==> src/rtl/codec_config_sequencer.sv <==
// Audio codec power-up sequencer: walks a fixed register table over an I2C
// write-command handshake, with NACK retries, a post-reset settle wait and volume tracking.
module codec_config_sequencer #(
    parameter logic [7:0] DEV_ADDR      = 8'h34,
    parameter int         MAX_RETRY     = 3,
    parameter int         SETTLE_CYCLES = 1000,
    parameter int         AUTO_START    = 1
) (
    input  logic        clk,
    input  logic        reset,
    input  logic        start,
    input  logic [6:0]  hp_vol,
    output logic        cmd_valid,
    input  logic        cmd_ready,
    output logic [23:0] cmd_data,
    input  logic        xfer_done,
    input  logic        ack_err,
    output logic        busy,
    output logic        configured,
    output logic        error,
    output logic [3:0]  index
);

    localparam int RW = (MAX_RETRY < 1) ? 1 : $clog2(MAX_RETRY + 1);
    localparam int SW = (SETTLE_CYCLES < 2) ? 1 : $clog2(SETTLE_CYCLES);
    localparam logic [RW-1:0] RETRY_MAX   = RW'(MAX_RETRY);
    localparam logic [SW-1:0] SETTLE_LAST = (SETTLE_CYCLES < 1) ? '0 : SW'(SETTLE_CYCLES - 1);

    typedef enum logic [2:0] {
        S_IDLE   = 3'd0,
        S_ISSUE  = 3'd1,
        S_WAIT   = 3'd2,
        S_SETTLE = 3'd3,
        S_DONE   = 3'd4,
        S_ERROR  = 3'd5
    } state_t;

    state_t          state_r;
    logic [RW-1:0]   retry_r;
    logic [SW-1:0]   settle_r;
    logic [6:0]      vol_q;
    logic            vol_only_r;
    logic            auto_pend_r;

    // Codec register table; entry 6 carries the headphone volume.
    function automatic logic [15:0] reg_word(input logic [3:0] idx, input logic [6:0] vol);
        case (idx)
            4'd0:    reg_word = 16'h1E00;
            4'd1:    reg_word = 16'h0C10;
            4'd2:    reg_word = 16'h0812;
            4'd3:    reg_word = 16'h0A00;
            4'd4:    reg_word = 16'h0E01;
            4'd5:    reg_word = 16'h1000;
            4'd6:    reg_word = 16'h0500 | {9'd0, vol};
            4'd7:    reg_word = 16'h0C00;
            4'd8:    reg_word = 16'h1201;
            default: reg_word = 16'h0000;
        endcase
    endfunction

    // Sequencer FSM with all outputs registered alongside the state.
    always_ff @(posedge clk) begin
        if (reset) begin
            state_r     <= S_IDLE;
            cmd_valid   <= 1'b0;
            cmd_data    <= 24'h000000;
            busy        <= 1'b0;
            configured  <= 1'b0;
            error       <= 1'b0;
            index       <= 4'd0;
            retry_r     <= '0;
            settle_r    <= '0;
            vol_q       <= 7'd0;
            vol_only_r  <= 1'b0;
            auto_pend_r <= (AUTO_START != 0);
        end else begin
            case (state_r)
                S_IDLE, S_DONE, S_ERROR: begin
                    // Start wins over a pending volume update.
                    if (start || (state_r == S_IDLE && auto_pend_r)) begin
                        state_r     <= S_ISSUE;
                        index       <= 4'd0;
                        cmd_valid   <= 1'b1;
                        cmd_data    <= {DEV_ADDR, reg_word(4'd0, hp_vol)};
                        busy        <= 1'b1;
                        configured  <= 1'b0;
                        error       <= 1'b0;
                        retry_r     <= '0;
                        vol_only_r  <= 1'b0;
                        auto_pend_r <= 1'b0;
                    end else if (state_r == S_DONE && hp_vol != vol_q) begin
                        state_r    <= S_ISSUE;
                        index      <= 4'd6;
                        cmd_valid  <= 1'b1;
                        cmd_data   <= {DEV_ADDR, reg_word(4'd6, hp_vol)};
                        busy       <= 1'b1;
                        configured <= 1'b0;
                        retry_r    <= '0;
                        vol_only_r <= 1'b1;
                    end
                end
                S_ISSUE: begin
                    if (cmd_ready) begin
                        state_r   <= S_WAIT;
                        cmd_valid <= 1'b0;
                        if (index == 4'd6) begin
                            vol_q <= hp_vol;
                        end
                    end else if (index == 4'd6) begin
                        cmd_data <= {DEV_ADDR, reg_word(4'd6, hp_vol)};
                    end
                end
                S_WAIT: begin
                    if (xfer_done && !ack_err) begin
                        retry_r <= '0;
                        if (index == 4'd0) begin
                            state_r  <= S_SETTLE;
                            settle_r <= '0;
                        end else if (index == 4'd8 || vol_only_r) begin
                            state_r    <= S_DONE;
                            busy       <= 1'b0;
                            configured <= 1'b1;
                            vol_only_r <= 1'b0;
                        end else begin
                            state_r   <= S_ISSUE;
                            index     <= index + 4'd1;
                            cmd_valid <= 1'b1;
                            cmd_data  <= {DEV_ADDR, reg_word(index + 4'd1, hp_vol)};
                        end
                    end else if (xfer_done && ack_err) begin
                        if (retry_r < RETRY_MAX) begin
                            state_r   <= S_ISSUE;
                            retry_r   <= retry_r + 1'b1;
                            cmd_valid <= 1'b1;
                            cmd_data  <= {DEV_ADDR, reg_word(index, hp_vol)};
                        end else begin
                            state_r    <= S_ERROR;
                            busy       <= 1'b0;
                            error      <= 1'b1;
                            vol_only_r <= 1'b0;
                        end
                    end
                end
                S_SETTLE: begin
                    if (settle_r == SETTLE_LAST) begin
                        state_r   <= S_ISSUE;
                        settle_r  <= '0;
                        index     <= 4'd1;
                        cmd_valid <= 1'b1;
                        cmd_data  <= {DEV_ADDR, reg_word(4'd1, hp_vol)};
                    end else begin
                        settle_r <= settle_r + 1'b1;
                    end
                end
                default: begin
                    state_r    <= S_IDLE;
                    cmd_valid  <= 1'b0;
                    busy       <= 1'b0;
                    configured <= 1'b0;
                    error      <= 1'b0;
                end
            endcase
        end
    end

endmodule

==> config.mk <==
export PLATFORM = ihp-sg13g2
export DESIGN_NAME = codec_config_sequencer
export DESIGN_NICKNAME = d
export VERILOG_FILES = /design/src/rtl/codec_config_sequencer.sv
export SDC_FILE = /design/constraint.sdc
export NUM_CORES = 1
export LEC_CHECK = 0
export BUFFER_PORTS_ARGS = -buffer_cell sg13g2_buf_2
export CAP_MARGIN = 40
export CORE_MARGIN = 25
export CORE_UTILIZATION = 53
export DETAILED_ROUTE_END_ITERATION = 7
export PLACE_DENSITY = 0.83
export SYNTH_ARGS = -nofsm -noshare
export SYNTH_HDL_FRONTEND = slang
export SYNTH_SLANG_ARGS = --single-unit
==> constraint.sdc <==
create_clock -name clk -period 1.4 [get_ports clk]
set_input_delay 0.14 -clock clk [delete_from_list [all_inputs] [get_ports clk]]
set_output_delay 0.14 -clock clk [all_outputs]
set_load 0.05 [all_outputs]
==> results of run 1 <==
[placed cells by master, fill, tap and decap left out, types with 4 or more instances in the layout]
master,netlist,final
a21oi_1,40,40
a221oi_1,8,8
a22oi_1,4,4
and2_1,14,14
buf_1,20,54
buf_2,6,43
buf_4,0,11
dfrbpq_1,45,41
dfrbpq_2,0,4
inv_1,14,17
mux2_1,11,11
nand2_1,21,21
nand2b_1,18,18
nand3_1,10,10
nand3b_1,6,6
nand4_1,6,6
nor2_1,32,30
nor2_2,3,5
nor2b_1,19,19
nor3_1,16,14
nor4_1,6,5
o21ai_1,28,28
or2_1,4,4
tiehi,1,45
tielo,1,9
xor2_1,8,8
[sequential cells by signal (all words and copies together), names as in the netlist]
| signal | flops |
|---|---|
| vol_only_r | 1 |
| busy | 1 |
| settle_r | 10 |
| configured | 1 |
| error | 1 |
| auto_pend_r | 1 |
| index | 4 |
| cmd_valid | 1 |
| cmd_data | 13 |
| vol_q | 7 |
| retry_r | 2 |
| state_r | 3 |
[power by group]
group	internal [W]	switching, W
logic	0.000286	0.000468
registers	0.00185	0.0000458
clock network	0.000243	0.000297
total	0.00238	0.000811
[routing by layer]
metal / share of wire / GRT usage / wire, microns / vias up
Metal3: 0.40 / 0.1006 / 4606 / 142
Metal1: - / - / - / 1512
Metal4: 0.062 / 0.001440 / 705 / 4
Metal2: 0.53 / 0.1828 / 6017 / 1339
Metal5: 0.0061 / 0.001599 / 70 / -
[what timing repair did]
| item | CTS | global route |
|---|---|---|
| pin swaps | 1 | 8 |
| hold buffers | 0 | 0 |
| gates resized for setup | 0 | 13 |
| setup buffers | 0 | 9 |
| endpoints found under the setup margin | 9 | 31 |
[worst max path at each step]
stage | endpoint | depth (start not counted) | from
floorplan | cmd_data[0] | 7 | index[1]
global placement | state_r[1] | 7 | settle_r[9]
detailed placement | state_r[1] | 7 | settle_r[9]
CTS | state_r[1] | 7 | settle_r[8]
global route | cmd_data[5] | 8 | state_r[2]
finish | cmd_data[2] | 8 | index[1]
[logic make-up (layout without fill, tap and decap cells)]
group	after synthesis	count (layout)	share of synthesized area
DFF	45	45	0.4086
xor gates and xnor gates	11	11	0.02959
AOI/OAI and AO/OA	83	83	0.1510
other	2	54	0.002690
buffers and inverters	45	126	0.07297
and+or+nand+nor	169	169	0.2909
muxes	13	13	0.04439
[layout make-up]
cell class                 count  area, sq um
clock buffer                   9        130.6
timing repair buffer         100        834.6
sequential                    45         2212
tie                           54        391.9
inverter                      14        76.20
clock inverter                 3        16.33
fill                         533         3382
multi-input combinational    276         2816
[critical path: stages, from the launching register on]
cell and delay [ns]:
dfrbpq_1 0.29, buf_1 0.15, nor2b_1 0.05, mux2_1 0.14, a221oi_1 0.16, buf_1 0.16
nor2_2 0.08, and2_1 0.09, mux2_2 0.13
[through the flow]
stage	power, W	utilization	hold WS (ns)	instances	TNS, ns
detailed placement	0.002640	0.6301	0.2813	480	0
global placement	0.002625	0.6301	0.2698	480	0
finish	0.003188	0.6570	0.09522	501	0
CTS	0.003177	0.6450	0.08620	492	0
floorplan	0.002466	-	0.2410	420	0
global route	0.003329	0.6570	0.08332	501	-0.1557
==> metrics, run 1 <==
Critical Path AT=1.46 ns; gpl congestion=0.4747; min-delay src=hp_vol[5]; Hold Path Sink=vol_q[5]; initial antenna violation count=0; Synth area leader=dfrbpq_1; CTS tree=built; status=finished clean; grt total ovfl=0; vias in the first global route=approximately 2900; Fmax=747.3 MHz; diode count=0; core area=9859 sq um; clock-pin slew on the worst setup and hold paths=0.05 ns; final setup fails=0; Die X=150.9 microns; routed len/inst=between 20 and 25 microns; Worst Clk Skew=0.01167 ns; cell area after layout=about 6500 sq um; Seq/Total Area, Yosys=0.4086; Critical Path End Type=flop; Syn Inst Count=368; post-route antenna net violation count=0; nets=roughly 500; Starting Density=0.5473; Pleak=234.9 nW; die area=22770 sq um; Worst Hold Depth=3; Row Count=26; worst reg2reg path depth=8; classification of the worst setup path=reg2reg; Critical R2R Launch=index[1]; share of layout cells above drive strength 1=0.1517; routed wire length=between 10000 and 15000 microns; fin crit share=0.9558; first-pass GRT wire length=17880 microns; CTS max path bufs=2; setup ws final=around 0.062 ns; synth cell count leaders=45 x dfrbpq_1, 40 x a21oi_1, 32 x nor2_1; Worst EP required=between 1.5 and 2 ns; Synth Flop Type=dfrbpq_1; clock buffer count from CTS=9; Worst-Skew Late Latency=~0.24 ns; DR DRC count=0; num tapcells=0; Vias=around 3000; Critical Path Source Type=flop; largest net degree at the start of global routing=9; fin crit period=1.338 ns; gr usage total=0.06918; cell with the most instances after synthesis=dfrbpq_1; syn avg cell area=roughly 15 sq um; Power Density=492.2 nW/um^2; Tightest Pin Transition=a little over 0.2 ns; IO Pins=45; worst-path maximum fanout=7; VDD IR-drop max=between 5 and 6 mV; Yosys cell types=36; r2r endpoint=cmd_data[2]; Root Driver=buf_4; via/cell ratio=5.982; post-place setup slack=0.001537 ns; DIE HEIGHT=roughly 150 microns; initial drt markers=210; Hold Crit Class=in2reg; Fin. Hold Viols=0; Rel. slew slack=0.9173; DP HPWL=8982 microns; Cell Area, Synth=5396 sq um; max-fanout violation count=0; area grow syn2layout=20.04%; Max Cap Viol=0; Yosys top cell area share=0.4086; Placed Area=6213 sq um; reg-to-reg setup timing slack=0.06 ns; IO Port Bufs=35; FF+latch count, synth=45; clock sinks=45; synth warn=1; H-tree Lvls=3; max-slew violations=0; DR pass1 iterations=4; top post-synthesis cells by area=dfrbpq_1 41%, a21oi_1 6.7%, o21ai_1 4.7%, nor2_1 4.3%, mux2_1 3.7%
No activity file was read; power rests on OpenSTA's default activity.
==> run 2, diff against run 1 <==
- ABC_AREA: not set -> 1
- CORE_UTILIZATION: 53 -> 52
- RECOVER_POWER: not set -> 50
==> metrics, run 2 <==
Rel. slew slack=0.9092 (was 0.9173); CTS tree=built (unchanged); DR DRC count=0 (unchanged); FF+latch count, synth=45 (unchanged); synth warn=1 (unchanged); Vias=2886 (was 2997); Syn Inst Count=386 (was 368); Row Count=25 (was 26); synth cell count leaders=66 x nand2_1, 45 x dfrbpq_1, 45 x inv_1 (was 45 x dfrbpq_1, 40 x a21oi_1, 32 x nor2_1); largest net degree at the start of global routing=9 (unchanged); Power Density=854.7 nW/um^2 (was 492.2 nW/um^2); VDD IR-drop max=16.51 mV (was 5.552 mV); Pleak=220.9 nW (was 234.9 nW); Max Cap Viol=0 (unchanged); DIE HEIGHT=149.1 microns (was 150.9 microns); clock-pin slew on the worst setup and hold paths=0.05 ns (about the same); gpl congestion=0.5162 (was 0.4747); routed len/inst=20.48 microns (was 22.75 microns); setup ws final=0.04296 ns (was 0.06186 ns); num tapcells=0 (unchanged); Yosys cell types=33 (was 36); Synth Flop Type=dfrbpq_1 (unchanged); Fin. Hold Viols=0 (unchanged); most frequent cells in the layout=68 x buf_1, 65 x nand2_1, 46 x inv_1 (was 54 x buf_1, 45 x tiehi, 43 x buf_2); gr usage total=0.06399 (was 0.06918); fin crit share=0.9693 (was 0.9558); Root Driver=buf_4 (unchanged); initial antenna violation count=0 (unchanged); vias in the first global route=2662 (was 2859); post-route antenna net violation count=0 (unchanged); Hold Crit Class=in2reg (unchanged); Die X=149.1 microns (was 150.9 microns); max-fanout violation count=0 (unchanged); clock buffer count from CTS=9 (unchanged); Starting Density=0.5489 (was 0.5473); area grow syn2layout=21.22% (was 20.04%); Finished Core Util=0.6654 (was 0.6570); Finished Layout Cells=516 (was 501); CTS max path bufs=2 (unchanged); final setup fails=0 (unchanged); worst hold margin=0.1012 ns (was 0.09522 ns); die area=22220 sq um (was 22770 sq um); routed wire length=10570 microns (was 11400 microns); H-tree Lvls=3 (unchanged); first-pass GRT wire length=16140 microns (was 17880 microns); Yosys top cell area share=0.4319 (was 0.4086); nets=528 (was 513); DP HPWL=8353 microns (was 8982 microns); via/cell ratio=5.593 (was 5.982); Critical Path AT=1.46 ns (about the same); worst-path maximum fanout=7 (unchanged); initial drt markers=238 (was 210); Worst EP required=1.51 ns (was 1.52 ns); grt total ovfl=0 (unchanged); top post-synthesis cells by area=dfrbpq_1 43%, nand2_1 9.4%, a21oi_1 6.2%, nor2_1 5.7%, o21ai_1 5.3% (was dfrbpq_1 41%, a21oi_1 6.7%, o21ai_1 4.7%, nor2_1 4.3%, mux2_1 3.7%); core area=9299 sq um (was 9859 sq um); status=finished clean (unchanged); IO Port Bufs=35 (unchanged); share of layout cells above drive strength 1=0.1240 (was 0.1517); Worst-Skew Late Latency=0.23 ns (was 0.24 ns); Post-Place Cells=481 (was 480); DR pass1 iterations=5 (was 4); syn avg cell area=13.22 sq um (was 14.66 sq um); post-place setup slack=-0.003348 ns (was 0.001537 ns); max-slew violations=0 (unchanged); classification of the worst setup path=reg2reg (unchanged); Top reg by flops=cmd_data (unchanged); Seq/Total Area, Yosys=0.4319 (was 0.4086); Critical Path Source Type=flop (unchanged); clock sinks=45 (unchanged); diode count=0 (unchanged); cts hold-fix bufs=0 (unchanged); fin crit period=1.357 ns (was 1.338 ns); cell with the most instances after synthesis=nand2_1 (was dfrbpq_1); Fmax=736.9 MHz (was 747.3 MHz); Synth area leader=dfrbpq_1 (unchanged); max reg flops=13 (unchanged); IO Pins=45 (unchanged); Worst Clk Skew=0.004993 ns (was 0.01167 ns); Tightest Pin Transition=0.2276 ns (was 0.2075 ns); Critical Path End Type=flop (unchanged); most common cell after layout, fill and taps aside=buf_1 (unchanged); Cell Area, Synth=5104 sq um (was 5396 sq um); Top Registers=cmd_data (13), settle_r (10), vol_q (7) (unchanged)
==> run 2: changes by cell type after synthesis, moves of 7 or more <==
cell | before | now
mux2_1 | 11 | 0
xor2_1 | 8 | 1
nand3_1 | 10 | 17
inv_1 | 14 | 45
and2_1 | 14 | 1
nand2b_1 | 18 | 7
nor2_1 | 32 | 40
nand2_1 | 21 | 66
==> run 2: kinds of logic after synthesis <==
family,Yosys count,synth area share
XOR/XNOR,7,0.01991
AO/OA/AOI/OAI,76,0.1443
flip-flops,45,0.4319
buffers and inverters,73,0.1045
other,2,0.002844
AND/OR/NAND/NOR,183,0.2965
==> run 2: cell type report <==
type / count / area (sq um)
Fill cell: 489 / 3112
Multi-Input combinational cell: 266 / 2395
Sequential cell: 45 / 2215
Timing Repair Buffer: 88 / 738.5
Tie cell: 54 / 391.9
Inverter: 51 / 299.4
Clock buffer: 9 / 130.6
Clock inverter: 3 / 16.33
==> run 2: repair_timing <==
| action | 4_1_cts | 5_1_grt |
|---|---|---|
| pin swaps | 1 | 9 |
| setup endpoints to repair | 8 | 34 |
| setup buffers | 4 | 19 |
| gates resized for setup | 1 | 25 |
==> run 2: path summary, 6_finish.rpt <==
path                     from          end  slack [ns]  cells past startpoint
hold / removal          reset     index[3]        0.10                      2
setup reg to reg   state_r[2]  cmd_data[6]        0.04                     14
hold reg to reg   cmd_data[2]  cmd_data[2]        0.30                      2
setup / recovery   state_r[2]  cmd_data[6]        0.04                     14
==> run 2: per-stage QoR <==
step | power, W | area, sq um | TNS (ns)
global route | 0.005606 | 6187 | -0.1898
floorplan | 0.004017 | 5481 | 0
finish | 0.005288 | 6187 | 0
global placement | 0.004353 | 5782 | 0
detailed placement | 0.004402 | 5782 | -0.005504
CTS | 0.004962 | 5962 | 0
==> run 2: routing by layer <==
layer / vias up / routed length, microns / track usage / share of wire
Metal5: - / 0 / 0 / 0
Metal3: 147 / 4599 / 0.09654 / 0.44
Metal1: 1476 / - / - / -
Metal4: 0 / 764 / 0.001044 / 0.072
Metal2: 1263 / 5203 / 0.1666 / 0.49
==> run 2: critical path: stages (launching register included) <==
cell and delay (ns):
dfrbpq_2 0.20, inv_4 0.04, nand3_1 0.14, buf_1 0.12, nor2_2 0.07, buf_2 0.09
nand2b_2 0.07, nand2_2 0.05, nor3_2 0.04, nor2b_2 0.09, buf_8 0.08, inv_4 0.04
buf_8 0.07, nand2_1 0.05, a21oi_1 0.06
==> run 2: power by group <==
part	internal [W]	total, W	switching (W)
clock network	0.000243	0.000530	0.000287
registers	0.00212	0.00224	0.000122
logic	0.000980	0.00251	0.00153
total	0.00335	0.00529	0.00194
==> run 3, diff against run 2 <==
- CORE_UTILIZATION: 52 -> 35
- GPL_TIMING_DRIVEN: not set -> 0
- PLACE_DENSITY: 0.83 -> 0.61
- SLEW_MARGIN: not set -> 10
==> metrics, run 3 (synthesized netlist as in run 2, its figures left out) <==
status=finished clean (unchanged); share of layout cells above drive strength 1=0.1585 (was 0.1240); cell area after layout=6479 sq um (was 6187 sq um); Top Registers=cmd_data (13), settle_r (10), vol_q (7) (unchanged); Hold Crit Class=in2reg (unchanged); grt total ovfl=0 (unchanged); Worst EP required=1.50 ns (was 1.51 ns); fin crit share=0.9710 (was 0.9693); Critical Path End Type=flop (unchanged); Critical Path AT=1.46 ns (about the same); initial antenna violation count=0 (unchanged); max-fanout violation count=0 (unchanged); VDD IR-drop max=13.11 mV (was 16.51 mV); fin crit period=1.359 ns (was 1.357 ns); Placed Area=5870 sq um (was 5782 sq um); initial drt markers=143 (was 238); IO Pins=45 (unchanged); routed wire length=11620 microns (was 10570 microns); most frequent cells in the layout=76 x buf_1, 61 x nand2_1, 45 x tiehi (was 68 x buf_1, 65 x nand2_1, 46 x inv_1); clock-pin slew on the worst setup and hold paths=0.05 ns (about the same); worst-path maximum fanout=7 (unchanged); gpl congestion=0.5078 (was 0.5162); worst reg2reg path depth=13 (was 14); Die X=170.8 microns (was 149.1 microns); Worst Hold Depth=2 (unchanged); RSZ-0062 raised after global routing=yes; Power Density=864.8 nW/um^2 (was 854.7 nW/um^2); Worst-Skew Late Latency=0.24 ns (was 0.23 ns); clock sinks=45 (unchanged); area grow syn2layout=26.95% (was 21.22%); Max Cap Viol=0 (unchanged); post-route antenna net violation count=0 (unchanged); DP HPWL=8912 microns (was 8353 microns); DR DRC count=0 (unchanged); num tapcells=0 (unchanged); Metal4 GRT Util=0 (was 0.001044); Critical Path Source Type=flop (unchanged); Fmax=735.6 MHz (was 736.9 MHz); Worst Clk Skew=0.008890 ns (was 0.004993 ns); via/cell ratio=5.379 (was 5.593); vias in the first global route=2703 (was 2662); first-pass GRT wire length=17510 microns (was 16140 microns); grt Metal2 use=0.1376 (was 0.1666); Tightest Pin Transition=0.2510 ns (was 0.2276 ns); DR pass1 iterations=4 (was 5); most common cell after layout, fill and taps aside=buf_1 (unchanged); routed len/inst=21.93 microns (was 20.48 microns); nets=542 (was 528); H-tree Lvls=3 (unchanged); power after layout=0.005603 W (was 0.005288 W); setup ws final=0.04065 ns (was 0.04296 ns); gr usage total=0.05382 (was 0.06399); final setup fails=0 (unchanged); DIE HEIGHT=170.8 microns (was 149.1 microns); Starting Density=0.3630 (was 0.5489); clock buffer count from CTS=9 (unchanged); Pleak=492.3 nW (was 220.9 nW); Fin. Hold Viols=0 (unchanged); die area=29160 sq um (was 22220 sq um); Row Count=31 (was 25); Top reg by flops=cmd_data (unchanged); Top Usage Layer GRT=Metal2 (unchanged); IO Port Bufs=34 (was 35); Root Driver=buf_4 (unchanged); Metal3 usage=0.08370 (was 0.09654); max-slew violations=0 (unchanged); post-place setup slack=-0.5178 ns (was -0.003348 ns); max reg flops=13 (unchanged); largest net degree at the start of global routing=9 (unchanged); Rel. slew slack=0.8999 (was 0.9092); core area=14060 sq um (was 9299 sq um); classification of the worst setup path=reg2reg (unchanged); CTS max path bufs=2 (unchanged); CTS tree=built (unchanged); diode count=0 (unchanged); Vias=2851 (was 2886)
## run 3: cell types whose count changed in the layout (fill, tap and decap cells not counted), sizes merged
cell,previous run,this run
buf,97,111
## run 3: area by class of cell
class / instances / area [sq um]
multi-input combinational: 266 / 2429
clock inverter: 3 / 16.33
fill: 914 / 7582
tie: 54 / 391.9
sequential: 45 / 2217
clock buffer: 9 / 130.6
buffer: 19 / 183.3
timing repair buffer: 83 / 796.5
inverter: 51 / 313.9
## run 3: critical path, stage by stage (launching register included)
cell	delay, ns
dfrbpq_2	0.21
inv_4	0.04
nand3_1	0.10
buf_4	0.11
buf_16	0.08
nor2_2	0.07
buf_4	0.13
nand2_1	0.05
o21ai_1	0.05
nor2_2	0.07
buf_4	0.09
nor2b_1	0.08
nand2_1	0.07
a21oi_1	0.07
## run 3: routing by layer
layer	wire length, microns	part of all wire
Metal4	392	0.034
Metal3	5069	0.44
Metal5	7	0.00060
Metal2	6154	0.53
## run 3: final timing paths
kind / start / end / slack [ns]
worst max-delay path: state_r[0] / cmd_data[5] / 0.04
worst min-delay path: reset / settle_r[5] / 0.09
worst max register to register: state_r[0] / cmd_data[5] / 0.04
worst min register to register: error / error / 0.29
## run 3: power by group
part | internal (W) | switching [W] | total [W]
clock | 0.000243 | 0.000294 | 0.000537
sequential | 0.00212 | 0.000123 | 0.00225
combinational | 0.00121 | 0.00161 | 0.00282
## run 3: per-stage QoR
step | TNS [ns] | utilization | hold slack [ns] | cells
floorplan | 0 | - | 0.2632 | 438
global placement | -0.5474 | 0.4117 | 0.2758 | 472
detailed placement | -9.652 | 0.4174 | 0.2774 | 483
CTS | 0 | 0.4480 | 0.07667 | 519
global route | -0.2455 | 0.4608 | 0.07860 | 530
finish | 0 | 0.4608 | 0.08813 | 530
## run 3: repair_timing
action	in CTS	in global routing
setup buffers	25	16
hold buffers	0	0
setup endpoints to repair	38	35
pin swaps	7	12
gates resized for setup	26	30
